[src/rtl/lsu_pkg.sv]
// Shared types, size codes and request legality check for the data-memory load/store unit.
// Optional: define LSU_MISALIGN_TRAP_EN to reject misaligned half/word accesses.
package lsu_pkg;

  localparam int unsigned LSU_AW = 32;
  localparam int unsigned LSU_DW = 32;

  localparam logic [1:0] SZ_B   = 2'd0;
  localparam logic [1:0] SZ_H   = 2'd1;
  localparam logic [1:0] SZ_W   = 2'd2;
  localparam logic [1:0] SZ_RSV = 2'd3;

  typedef enum logic [1:0] {
    IDLE  = 2'd0,
    READ  = 2'd1,
    WRITE = 2'd2,
    RESP  = 2'd3
  } lsu_state_e;

  // Request fields held for the lifetime of one access (address lives in the mem_addr register)
  typedef struct packed {
    logic              write;
    logic [1:0]        size;
    logic              sext;
    logic [LSU_DW-1:0] wdata;
  } lsu_req_t;

  function automatic logic lsu_legal(input logic [1:0] size,
                                     input logic [LSU_AW-1:0] addr,
                                     input int unsigned mem_bytes);
    logic ok;
    ok = (size != SZ_RSV) && (addr <= LSU_AW'(mem_bytes - 32'd4));
`ifdef LSU_MISALIGN_TRAP_EN
    if (size == SZ_H && addr[0]) ok = 1'b0;
    if (size == SZ_W && addr[1:0] != 2'b00) ok = 1'b0;
`endif
    return ok;
  endfunction

endpackage

[src/rtl/dm_load_store_unit_if.sv]
// CPU request/response and data-memory port bundle of the load/store unit.
interface dm_load_store_unit_if;
  import lsu_pkg::*;

  logic              req_valid;
  logic              req_ready;
  logic              req_write;
  logic [1:0]        req_size;
  logic              req_signed;
  logic [LSU_AW-1:0] req_addr;
  logic [LSU_DW-1:0] req_wdata;
  logic              rsp_valid;
  logic [LSU_DW-1:0] rsp_rdata;
  logic              rsp_err;
  logic [LSU_AW-1:0] mem_addr;
  logic [LSU_DW-1:0] mem_wdata;
  logic              mem_write;
  logic [LSU_DW-1:0] mem_rdata;

  // master: the CPU pipeline plus the DM array around the unit
  modport master (
    output req_valid, req_write, req_size, req_signed, req_addr, req_wdata, mem_rdata,
    input  req_ready, rsp_valid, rsp_rdata, rsp_err, mem_addr, mem_wdata, mem_write
  );

  modport slave (
    input  req_valid, req_write, req_size, req_signed, req_addr, req_wdata, mem_rdata,
    output req_ready, rsp_valid, rsp_rdata, rsp_err, mem_addr, mem_wdata, mem_write
  );

endinterface

[src/rtl/lsu_lane_mux.sv]
// Big-endian lane handling: extract+extend the addressed byte/half for loads, merge new data for sub-word stores.
module lsu_lane_mux
  import lsu_pkg::*;
(
  input  logic [1:0]        i_size,
  input  logic              i_sext,
  input  logic [LSU_DW-1:0] i_rdata,
  input  logic [LSU_DW-1:0] i_wdata,
  output logic [LSU_DW-1:0] o_load_c,
  output logic [LSU_DW-1:0] o_merge_c
);

  logic w_fill_b;
  logic w_fill_h;

  assign w_fill_b = i_sext & i_rdata[31];
  assign w_fill_h = i_sext & i_rdata[31];

  always_comb begin
    o_load_c  = i_rdata;
    o_merge_c = i_wdata;
    unique case (i_size)
      SZ_B: begin
        o_load_c  = {{24{w_fill_b}}, i_rdata[31:24]};
        o_merge_c = {i_wdata[7:0], i_rdata[23:0]};
      end
      SZ_H: begin
        o_load_c  = {{16{w_fill_h}}, i_rdata[31:16]};
        o_merge_c = {i_wdata[15:0], i_rdata[15:0]};
      end
      default: begin
        o_load_c  = i_rdata;
        o_merge_c = i_wdata;
      end
    endcase
  end

endmodule

[src/rtl/dm_load_store_unit.sv]
// Data-memory load/store initiator: one request at a time, sub-word stores as read-modify-write.
// Optional: LSU_MISALIGN_TRAP_EN turns misaligned half/word requests into error responses.
module dm_load_store_unit
  import lsu_pkg::*;
#(
  parameter int unsigned MEM_BYTES = 32
) (
  input  logic                 clk,
  input  logic                 rst,
  dm_load_store_unit_if.slave  lsu_bus
);

  lsu_state_e        r_state;
  lsu_req_t          r_req;
  logic              r_req_ready;
  logic              r_rsp_valid;
  logic [LSU_DW-1:0] r_rsp_rdata;
  logic              r_rsp_err;
  logic [LSU_AW-1:0] r_mem_addr;
  logic [LSU_DW-1:0] r_mem_wdata;
  logic              r_mem_write;

  logic [LSU_DW-1:0] w_load;
  logic [LSU_DW-1:0] w_merge;
  logic              w_legal;

  assign w_legal = lsu_legal(lsu_bus.req_size, lsu_bus.req_addr, MEM_BYTES);

  lsu_lane_mux u_lane_mux (
    .i_size    (r_req.size),
    .i_sext    (r_req.sext),
    .i_rdata   (lsu_bus.mem_rdata),
    .i_wdata   (r_req.wdata),
    .o_load_c  (w_load),
    .o_merge_c (w_merge)
  );

  // Control FSM; every output is a register updated alongside the state
  always_ff @(posedge clk or posedge rst) begin
    if (rst) begin
      r_state     <= IDLE;
      r_req       <= '0;
      r_req_ready <= 1'b1;
      r_rsp_valid <= 1'b0;
      r_rsp_rdata <= '0;
      r_rsp_err   <= 1'b0;
      r_mem_addr  <= '0;
      r_mem_wdata <= '0;
      r_mem_write <= 1'b0;
    end else begin
      r_rsp_valid <= 1'b0;
      r_mem_write <= 1'b0;
      unique case (r_state)
        IDLE: begin
          if (lsu_bus.req_valid && r_req_ready) begin
            r_req       <= '{write: lsu_bus.req_write, size: lsu_bus.req_size,
                             sext: lsu_bus.req_signed, wdata: lsu_bus.req_wdata};
            r_mem_addr  <= lsu_bus.req_addr;
            r_req_ready <= 1'b0;
            if (!w_legal) begin
              r_state     <= RESP;
              r_rsp_valid <= 1'b1;
              r_rsp_err   <= 1'b1;
              r_rsp_rdata <= '0;
            end else if (lsu_bus.req_write && lsu_bus.req_size == SZ_W) begin
              r_state     <= WRITE;
              r_mem_write <= 1'b1;
              r_mem_wdata <= lsu_bus.req_wdata;
            end else begin
              r_state <= READ;
            end
          end
        end
        READ: begin
          // Same edge serves load capture and the old-word capture of a sub-word store
          if (r_req.write) begin
            r_state     <= WRITE;
            r_mem_write <= 1'b1;
            r_mem_wdata <= w_merge;
          end else begin
            r_state     <= RESP;
            r_rsp_valid <= 1'b1;
            r_rsp_err   <= 1'b0;
            r_rsp_rdata <= w_load;
          end
        end
        WRITE: begin
          r_state     <= RESP;
          r_rsp_valid <= 1'b1;
          r_rsp_err   <= 1'b0;
          r_rsp_rdata <= '0;
        end
        RESP: begin
          r_state     <= IDLE;
          r_req_ready <= 1'b1;
        end
        default: begin
          r_state     <= IDLE;
          r_req_ready <= 1'b1;
        end
      endcase
    end
  end

  assign lsu_bus.req_ready = r_req_ready;
  assign lsu_bus.rsp_valid = r_rsp_valid;
  assign lsu_bus.rsp_rdata = r_rsp_rdata;
  assign lsu_bus.rsp_err   = r_rsp_err;
  assign lsu_bus.mem_addr  = r_mem_addr;
  assign lsu_bus.mem_wdata = r_mem_wdata;
  assign lsu_bus.mem_write = r_mem_write;

endmodule

[src/flat_wrapper.sv]
// flat-port wrapper written by rule: the top's interface ports become plain ports
module dm_load_store_unit_flat import lsu_pkg::*;
#(
  parameter int unsigned MEM_BYTES = 32
)
  (clk, rst, lsu_bus_req_valid, lsu_bus_req_write, lsu_bus_req_size, lsu_bus_req_signed, lsu_bus_req_addr, lsu_bus_req_wdata, lsu_bus_mem_rdata, lsu_bus_req_ready, lsu_bus_rsp_valid, lsu_bus_rsp_rdata, lsu_bus_rsp_err, lsu_bus_mem_addr, lsu_bus_mem_wdata, lsu_bus_mem_write);
  dm_load_store_unit_if lsu_bus_i ();
  input  logic clk;
  input  logic rst;
  input wire logic [$bits(lsu_bus_i.req_valid)-1:0] lsu_bus_req_valid;
  input wire logic [$bits(lsu_bus_i.req_write)-1:0] lsu_bus_req_write;
  input wire logic [$bits(lsu_bus_i.req_size)-1:0] lsu_bus_req_size;
  input wire logic [$bits(lsu_bus_i.req_signed)-1:0] lsu_bus_req_signed;
  input wire logic [$bits(lsu_bus_i.req_addr)-1:0] lsu_bus_req_addr;
  input wire logic [$bits(lsu_bus_i.req_wdata)-1:0] lsu_bus_req_wdata;
  input wire logic [$bits(lsu_bus_i.mem_rdata)-1:0] lsu_bus_mem_rdata;
  output wire logic [$bits(lsu_bus_i.req_ready)-1:0] lsu_bus_req_ready;
  output wire logic [$bits(lsu_bus_i.rsp_valid)-1:0] lsu_bus_rsp_valid;
  output wire logic [$bits(lsu_bus_i.rsp_rdata)-1:0] lsu_bus_rsp_rdata;
  output wire logic [$bits(lsu_bus_i.rsp_err)-1:0] lsu_bus_rsp_err;
  output wire logic [$bits(lsu_bus_i.mem_addr)-1:0] lsu_bus_mem_addr;
  output wire logic [$bits(lsu_bus_i.mem_wdata)-1:0] lsu_bus_mem_wdata;
  output wire logic [$bits(lsu_bus_i.mem_write)-1:0] lsu_bus_mem_write;
  assign lsu_bus_i.req_valid = lsu_bus_req_valid;
  assign lsu_bus_i.req_write = lsu_bus_req_write;
  assign lsu_bus_i.req_size = lsu_bus_req_size;
  assign lsu_bus_i.req_signed = lsu_bus_req_signed;
  assign lsu_bus_i.req_addr = lsu_bus_req_addr;
  assign lsu_bus_i.req_wdata = lsu_bus_req_wdata;
  assign lsu_bus_i.mem_rdata = lsu_bus_mem_rdata;
  assign lsu_bus_req_ready = lsu_bus_i.req_ready;
  assign lsu_bus_rsp_valid = lsu_bus_i.rsp_valid;
  assign lsu_bus_rsp_rdata = lsu_bus_i.rsp_rdata;
  assign lsu_bus_rsp_err = lsu_bus_i.rsp_err;
  assign lsu_bus_mem_addr = lsu_bus_i.mem_addr;
  assign lsu_bus_mem_wdata = lsu_bus_i.mem_wdata;
  assign lsu_bus_mem_write = lsu_bus_i.mem_write;
  dm_load_store_unit #(.MEM_BYTES(MEM_BYTES)) u_core (.clk(clk), .rst(rst), .lsu_bus(lsu_bus_i));
endmodule
[config.mk]
export PLATFORM = ihp-sg13g2
export DESIGN_NAME = dm_load_store_unit_flat
export DESIGN_NICKNAME = d
export VERILOG_FILES = /design/src/rtl/lsu_pkg.sv /design/src/rtl/dm_load_store_unit_if.sv /design/src/rtl/lsu_lane_mux.sv /design/src/rtl/dm_load_store_unit.sv /design/src/flat_wrapper.sv
export SDC_FILE = /design/constraint.sdc
export NUM_CORES = 1
export LEC_CHECK = 0
export BUFFER_PORTS_ARGS = -buffer_cell sg13g2_buf_4
export CAP_MARGIN = 20
export CORE_ASPECT_RATIO = 2
export CORE_MARGIN = 20
export CORE_UTILIZATION = 53
export CTS_CLUSTER_DIAMETER = 60
export DETAILED_ROUTE_END_ITERATION = 8
export PLACE_DENSITY = 0.82
export SLEW_MARGIN = 0
export SYNTH_ARGS = -nofsm -noshare
export SYNTH_HDL_FRONTEND = slang
export SYNTH_SLANG_ARGS = --single-unit
[constraint.sdc]
create_clock -name clk -period 4.93 [get_ports clk]
set_clock_uncertainty 0.2 [all_clocks]
set_input_delay 0.986 -clock clk [delete_from_list [all_inputs] [get_ports clk]]
set_output_delay 0.986 -clock clk [all_outputs]
set_load 0.02 [all_outputs]
# After elaboration in Yosys (flattened, before gate mapping)
# Index checks and enable logic that the tools add are counted.
[op_classes]
muxes = 31
bitwise_logic = 1
n_reduce_logical = 12
magnitude_cmp = 1
n_eq_ne = 12
[ops]
columns = ["cell", "count"]
rows = [
  ["$mux 32", 7],
  ["$pmux 32 s2", 3],
  ["$pmux 32 s3", 1],
  ["$le 32x5->1 const B", 1],
  ["$mux 1", 12],
  ["$ne 2x1->1 const B", 4],
  ["$pmux 2 s4", 1],
  ["$eq 2x2->1 const B", 3],
  ["$mux 2", 3],
  ["$ne 2x2->1 const B", 3],
  ["$pmux 1 s3", 2],
  ["$reduce_and 5->1", 1],
  ["$eq 2x1->1 const B", 2],
  ["$logic_not 2->1", 2],
  ["$pmux 1 s2", 2],
  ["$reduce_and 2->1", 2],
  ["$reduce_and 4->1", 1],
  ["$reduce_bool 2->1", 2],
  ["$logic_and 1x1->1", 3],
  ["$reduce_bool 3->1", 1],
  ["$and 1x1->1", 1],
]
[word_totals]
in_bits = 103
ff_bits = 138
output_inout_bits = 100
wordCells = 69

# Depth between registers and ports, before layout
# Gate-level depths: netlist (run 1).
[depth]
depth_word = 6
ltp_mapped = 9
ltp_nobuf = 5

# By module
# A second synthesis (run 1) with hierarchy kept.
[unflattened]
cells_unflattened = 552
area_unflattened_um2 = 12700.5
[modules_own_cells]
columns = ["mod", "seq_area_each_um2", "n_inst", "area_each_um2", "cells_each"]
rows = [
  ["dm_load_store_unit", 6760.5, 1, 10739.4, 407],
  ["lsu_lane_mux", 0.0, 1, 1961.1, 145],
]

# Worst setup path before layout (run 1)
# OpenSTA, ideal clock, no wires.
[synth_path]
kind = "in2reg"
start = "in lsu_bus_req_addr[6]"
end = "reg u_core.r_mem_wdata[10], in the netlist u_core.lsu_bus.mem_wdata[10]"
path_buffers = 2
t_required_ps = 4611
slack_ps = 2782
t_arrival_ps = 1829
cell_stages = 7
setup_ps = 119
cell_sequence = "nor4_2 -> nand4_1 -> nor3_2 -> o21ai_1 -> buf_4 -> buf_16 -> mux2_1"
[synth_between]
elab_chain_len = 4
[synth_lines]
columns = ["item", "line", "text"]
rows = [
  ["start, declared", "flat_wrapper.sv:14", "input wire logic [$bits(lsu_bus_i.req_addr)-1:0] lsu_bus_req_addr;"],
  ["$le 32x5->1", "lsu_pkg.sv:32", "ok = (size != SZ_RSV) && (addr <= LSU_AW'(mem_bytes - 32'd4));"],
  ["$logic_and 1x1->1", "lsu_pkg.sv:32", ""],
  ["$ne 2x1->1 (no source line)", "--", ""],
  ["$reduce_and 5->1 (no source line)", "--", ""],
  ["end signal, assigned", "dm_load_store_unit.sv:68", "r_mem_wdata <= lsu_bus.req_wdata;"],
  ["end signal, assigned", "dm_load_store_unit.sv:79", "r_mem_wdata <= w_merge;"],
  ["end, declared", "dm_load_store_unit.sv:20", "logic [LSU_DW-1:0] r_mem_wdata;"],
]
# No other way between the ends.
# A chain may end at the register's enable or synchronous reset.

# Worst setup path after layout (run 1)
[layout_path]
start = "in lsu_bus_req_addr[6]"
end = "reg u_core.r_mem_wdata[22], in the netlist u_core.lsu_bus.mem_wdata[22]"
# Same word-level chain as after synthesis.

==> results.yml, run 1 <==
pwr:
  power_per_cell_area_nw_per_um2: 339.7
  power.internal_mw: 4.149
  total_power_mw: 5.673
  power.sequential.fraction_pct: 44.0
  power.leakage_nw: 531.1
  clockPowerShare_pct: 24.1
  power.share.switching_pct: 26.85
  p_switching_mw: 1.523
  combinationalPowerShare_pct: 31.9
  irDropWorstVdd_uv: 7612
clocking:
  clk_transition_reported_paths_ps: 20
  hold_buffer_count_at_cts: 0
  htreeDepth: 5
  tritoncts: "done"
  postCtsSetupBuffers: 0
  cts_root_buf: "buf_8"
  insertion_delay_ps: 370
  post_cts_resized: 0
  maximum_root_to_sink_buffer_count: 3
  number_of_buffers_added_by_the_clock_tree_synthesis_step: 49
  cts.sinks: 138
timing:
  final.setup.tns_ps: 0
  actual_slew_at_the_worst_max_slew_pin_ps: 438.2
  finalHoldViolations: 0
  final_period_minus_worst_setup_slack_ps: 2463
  worst_hold_check_slack_ps: 111.8
  timing.slew.headroom_pct: 82.52
  setup_viol_count_final: 0
  drv_fanout: 1
  drv_slew: 0
  max_freq_mhz: 406.1
  rsz_0062_raised_after_global_routing: "false"
  timing.final.ws_setup_ps: 2467
  timing.final.crit_share_pct: 49.95
worst_setup_path:
  critical_path_peak_fanout: 8
  worstPathRequired_ps: 4970
  timing_worst_setup_path_type: "in -> reg"
  startpoint_type: "input pin"
  end_kind: "flop"
  worst_ep_arrival_time_ps: 2510
logic_synthesis:
  yosys.cell_types.count: 25
  netlist_area_um2: 12270
  sequential_cell_area_fraction_in_the_yosys_report_pct: 55.08
  synth.top_cell.area_share_pct: 55.08
  netlist_instances: 606
  top_cell_type_by_total_area_after_synthesis: "dfrbpq_1"
  synth_seq_cells: 138
  syn-num-nets: 709
  avg_synthesized_cell_area_um2: 20.25
  yosys_warn_count: 1
  ranking_of_synthesized_cells_by_area: "dfrbpq_1 55%, mux2_1 18%, nand2_1 5.1%"
floorplanning:
  start_util_pct: 54.17
  boundaryPins: 203
  well_tap_count: 0
  die_w_um: 147.6
  die_area_um2: 37670
  rows: 56
  floorplan.die.height_um: 255.2
  placeableCoreArea_um2: 22660
finish:
  fillCellCount: 941
  proportion_of_layout_cells_with_a_drive_suffix_above_1_pct: 28.96
  final_cell_area_um2: 16700
  diodes: 0
  layout.nets: 986
  final_cell_count_no_fill: 891
  layout-area-overhead-vs-synth_pct: 36.04
  final_core_util_pct: 73.69
place:
  place.port_buffers: 202
  dpl_cell_area_um2: 15140
  place_inst: 832
  finalWeightedCongestion: 0.6120
  post_placement_worst_setup_slack_ps: 2116
  place_hpwl_mm: 24.98
global_route:
  grt_antenna_before_repair: 0
  first_global_vias: 5818
  grt_first_pass_wirelength_mm: 45.48
  grt_max_degree: 17
  global_route_total_usage_across_every_layer_pct: 11.14
  grt.overflow.total: 0
flow_run:
  timing.max_cap.violations: 0
routing:
  wl_per_cell_um: 34.10
  wl_metal4_mm: 1.256
  via_per_inst: 6.331
  drc_errors: 0
  ant_nets: 0
  drt_first_iter_violations: 298
  wl_metal3_mm: 12.75
  first_pass_iters: 5
  metal2_wire_length_mm: 16.37
  wl_mm: 30.38
  routed-via-count: 5641
status:
  status: "complete, but fails checks"
  failing_checks: "max-fanout violations"
min_path:
  min_path_type: "reg -> reg"
## cell usage after synthesis (all sizes together)
cell	instances
dfrbpq	138
mux2	123
nand2	86
a21oi	49
buf	49
nand3	34
a21o	33
o21ai	25
and2	18
nor2	17
nor3	9
inv	7
nor4	6
nand2b	3
nand4	3
a221oi	2
nor2b	2
or2	2
## cell families after synthesis
family | share of synthesized area, %
simple gates | 12.45
mux | 18.18
buf+inv | 5.174
flops | 55.08
compound gates | 9.120
## final timing paths
kind	start	end	slack [ps]	cells after the start
worst max-delay path	lsu_bus_req_addr[6]	u_core.lsu_bus.mem_wdata[22]	2470	8
worst min-delay path	u_core.lsu_bus.rsp_rdata[6]	u_core.lsu_bus.rsp_rdata[6]	110	1
worst max register to register	u_core.r_req[34]	u_core.lsu_bus.mem_wdata[13]	2980	8
worst min register to register	u_core.lsu_bus.rsp_rdata[6]	u_core.lsu_bus.rsp_rdata[6]	110	1
max in group asynchronous	rst	u_core.lsu_bus.mem_wdata[22]	2770	6
min in group asynchronous	rst	u_core.lsu_bus.mem_addr[18]	790	2
## per-layer routing
layer,global-route usage (%),vias up,share of wire [%]
Metal1,-,2798,-
Metal3,15.79,164,42
Metal4,0.7551,2,4.1
Metal5,0,-,0.020
Metal2,29.75,2677,54
## critical path, stage by stage
cell and delay, ps:
buf_4 60, nor4_2 140, nand4_1 220, nor3_2 210
o21ai_1 280, buf_1 200, buf_1 210, mux2_1 190
## state kept, by name, summed over array words and instances (netlist names)
name	count
u_core.lsu_bus.mem_wdata	32
u_core.lsu_bus.rsp_err	1
u_core.lsu_bus.mem_addr	32
u_core.lsu_bus.rsp_rdata	32
u_core.lsu_bus.mem_write	1
u_core.lsu_bus.req_ready	1
u_core.lsu_bus.rsp_valid	1
u_core.r_req	36
u_core.r_state	2
## cells in the final DEF (no fill, tap or decap)
master    count
nor2_2        1
a221oi_1      2
buf_1        73
nand2b_1      3
buf_8        33
buf_16       16
and2_1       18
inv_1        17
mux2_1      123
nor3_2        1
o21ai_1      25
nand2_1      86
nor4_2        5
nor3_1        8
or2_1         2
nand3_1      34
a21oi_1      49
buf_4       202
nor2b_1       2
a21o_1       33
nand4_1       3
dfrbpq_1    138
nor2_1       16
nor4_1        1
## power groups by stage
stage | Combinational (mW) | Clock [mW] | Sequential [mW]
final | 1.81 | 1.37 | 2.50
after global routing | 1.94 | 1.42 | 2.54
after CTS | 1.82 | 1.37 | 2.50
after detailed placement | 1.81 | 0 | 2.51
after global placement | 1.76 | 0 | 2.48
after floorplan | 0.952 | 0 | 2.63
## cell type report
type / instances / area [um^2] / area share (%)
clock inverters: 10 / 54.43 / 0.3260
repair buffers: 275 / 3462 / 20.73
multi-input cells: 412 / 4879 / 29.22
flip-flops and latches: 138 / 6760 / 40.49
inverters: 7 / 38.10 / 0.2282
clock buffers: 49 / 1504 / 9.008
Power figures use the tool's default switching activity.
==> run 2: changes to the inputs <==
--- a/config.mk
+++ b/config.mk
@@ -5,14 +5,15 @@
 export SDC_FILE = /design/constraint.sdc
 export NUM_CORES = 1
 export LEC_CHECK = 0
+export ABC_AREA = 1
 export BUFFER_PORTS_ARGS = -buffer_cell sg13g2_buf_4
 export CAP_MARGIN = 20
 export CORE_ASPECT_RATIO = 2
 export CORE_MARGIN = 20
-export CORE_UTILIZATION = 53
+export CORE_UTILIZATION = 54
 export CTS_CLUSTER_DIAMETER = 60
 export DETAILED_ROUTE_END_ITERATION = 8
-export PLACE_DENSITY = 0.82
+export PLACE_DENSITY = 0.83
 export SLEW_MARGIN = 0
 export SYNTH_ARGS = -nofsm -noshare
 export SYNTH_HDL_FRONTEND = slang
==> constraint.sdc (replaced) <==
create_clock -name clk -period 2.49 [get_ports clk]
set_clock_uncertainty 0.2 [all_clocks]
set_input_delay 0.498 -clock clk [delete_from_list [all_inputs] [get_ports clk]]
set_output_delay 0.498 -clock clk [all_outputs]
set_load 0.02 [all_outputs]
==> results.yml, run 2 <==
worst_setup_path:
  worst_ep_arrival_time_ps: 1870
  cpMaxStageDelayCell: "dfrbpq_1"
  worstSetupStartpoint: "u_core.r_state[1]"
  worstPathRequired_ps: 2530
  startpoint_type: "flop"
  crit_path_cell_trace: "inv_1, nand2_1, buf_1, buf_1, buf_1, buf_1, buf_1, a21o_1, o21ai_1"
  crit_path_frequent_cell: "buf_1"
  critical_path_peak_fanout: 8
  end_kind: "flop"
  reg2reg_from: "u_core.r_state[1]"
  timing_worst_setup_path_type: "reg -> reg"
  cp_slowest_stage_delay_ps: 230
finish:
  mostFrequentLayoutCells: "204 x buf_4, 138 x dfrbpq_1, 137 x nand2_1"
  fillCellCount: 986
  layout-area-overhead-vs-synth_pct: 36.96
  diodes: 0
  proportion_of_layout_cells_with_a_drive_suffix_above_1_pct: 33.46
  top_register: "u_core.r_req"
  final_cell_area_um2: 17250
  max_reg_flops: 36
  final_common_cell: "buf_4"
  layout.nets: 1159
routing:
  ant_nets: 0
  metal2_wire_length_mm: 16.62
  drc_errors: 0
  routed-via-count: 6537
  wl_metal4_mm: 2.378
  via_per_inst: 6.144
  drt_first_iter_violations: 460
  wl_mm: 32.25
  wl_metal3_mm: 13.21
  first_pass_iters: 5
  wl_per_cell_um: 30.31
clocking:
  cts.sinks: 138
  clk_transition_reported_paths_ps: 20
  insertion_delay_ps: 370
  htreeDepth: 5
  number_of_buffers_added_by_the_clock_tree_synthesis_step: 49
  cts_root_buf: "buf_8"
  tritoncts: "done"
  hold_buffer_count_at_cts: 0
  postCtsSetupBuffers: 0
  maximum_root_to_sink_buffer_count: 3
  post_cts_resized: 0
timing:
  drv_fanout: 1
  timing.final.crit_share_pct: 73.37
  actual_slew_at_the_worst_max_slew_pin_ps: 329.8
  finalHoldViolations: 0
  final.setup.tns_ps: 0
  timing.slew.headroom_pct: 86.85
  final_period_minus_worst_setup_slack_ps: 1827
  setup_viol_count_final: 0
  drv_slew: 0
  rsz_0062_raised_after_global_routing: "false"
  max_freq_mhz: 547.3
min_path:
  min_path_type: "reg -> reg"
  hold_path.startpoint: "u_core.lsu_bus.mem_wdata[15]"
pwr:
  power.leakage_nw: 498.1
  irDropWorstVdd_uv: 12550
  total_power_mw: 11.25
  power_per_cell_area_nw_per_um2: 651.9
global_route:
  grt_antenna_before_repair: 0
  grt.overflow.total: 0
  grt_max_degree: 17
  first_global_vias: 6593
  grt_first_pass_wirelength_mm: 48.36
  global_route_total_usage_across_every_layer_pct: 11.78
floorplanning:
  rows: 56
  die_w_um: 148.0
  boundaryPins: 203
  die_area_um2: 37880
  start_util_pct: 55.34
  well_tap_count: 0
  floorplan.die.height_um: 256.0
  placeableCoreArea_um2: 22760
logic_synthesis:
  synth_seq_cells: 138
  dominantRegCellSynth: "dfrbpq_1"
  yosys.cell_types.count: 23
  top_cell_type_by_total_area_after_synthesis: "dfrbpq_1"
  synth.top_cell.area_share_pct: 53.68
  post-synth-top-count-cell: "dfrbpq_1"
  avg_synthesized_cell_area_um2: 16.66
  netlist_area_um2: 12600
  sequential_cell_area_fraction_in_the_yosys_report_pct: 53.68
  ranking_of_synthesized_cells_by_area: "dfrbpq_1 54%, nand2_1 7.9%, o21ai_1 6.0%"
  yosys_warn_count: 1
  netlist_instances: 756
  synth_common_cells: "138 x dfrbpq_1, 137 x nand2_1, 83 x o21ai_1, 67 x nand2_2, 57 x a22oi_1"
  syn-num-nets: 859
flow_run:
  timing.max_cap.violations: 0
place:
  finalWeightedCongestion: 0.6190
  place.port_buffers: 202
  dpl_cell_area_um2: 15690
  place_hpwl_mm: 26.03
status:
  status: "complete, but fails checks"
  failing_checks: "max-fanout violations"
## run 2: stage by stage
| stage | hold WS (ps) | cells | util, % | worst slack (ps) |
|---|---|---|---|---|
| after floorplan | 68.71 | 756 | - | 380.0 |
| after global placement | 79.89 | 1005 | 68.95 | 467.6 |
| after detailed placement | 81.73 | 1005 | 68.95 | 440.6 |
| after CTS | 89.61 | 1064 | 75.80 | 706.0 |
| after global routing | 96.63 | 1064 | 75.80 | 532.2 |
| final | 86.33 | 1064 | 75.80 | 663.0 |
## run 2: final timing paths
kind | to | slack (ps) | depth (start not counted)
worst min register to register | u_core.lsu_bus.mem_wdata[15] | 90 | 2
max in group asynchronous | u_core.lsu_bus.mem_wdata[7] | 1240 | 5
worst max-delay path | u_core.lsu_bus.rsp_rdata[25] | 660 | 9
worst max register to register | u_core.lsu_bus.rsp_rdata[25] | 660 | 9
min in group asynchronous | u_core.lsu_bus.rsp_rdata[6] | 330 | 3
worst min-delay path | u_core.lsu_bus.mem_wdata[15] | 90 | 2
## run 2: metal layers
layer / vias up / track usage (%) / share of wire, %
Metal4: 6 / 1.680 / 7.4
Metal5: - / 0 / 0.11
Metal3: 280 / 16.51 / 41
Metal1: 3280 / - / -
Metal2: 2971 / 30.84 / 52
## run 2: worst max-delay path, delay by kind of cell, from the launching register on
| kind | cells | cell delay [ps] |
|---|---|---|
| AOI/OAI and AO/OA | 2 | 190 |
| buffers and inverters | 6 | 980 |
| and+or+nand+nor | 1 | 110 |
| DFF | 1 | 230 |
## run 2: cell type report
cell class	instances	area [um^2]	share of cell area (%)
Sequential cell	138	6760	39.19
Multi-Input combinational cell	501	4866	28.21
Timing Repair Buffer	306	3707	21.49
Clock buffer	49	1504	8.719
Inverter	60	359.3	2.082
Clock inverter	10	54.43	0.3155
## run 2: logic make-up after synthesis
logic type / share of synthesized area (%)
AOI/OAI and AO/OA: 16.75
and+or+nand+nor: 18.99
DFF: 53.68
muxes: 2.882
buffers and inverters: 7.694
## run 2: power breakdown
group / total [mW] / internal, mW / switching [mW]
clock network: 2.72 / 1.91 / 0.805
logic: 3.65 / 1.59 / 2.06
registers: 4.88 / 4.42 / 0.454
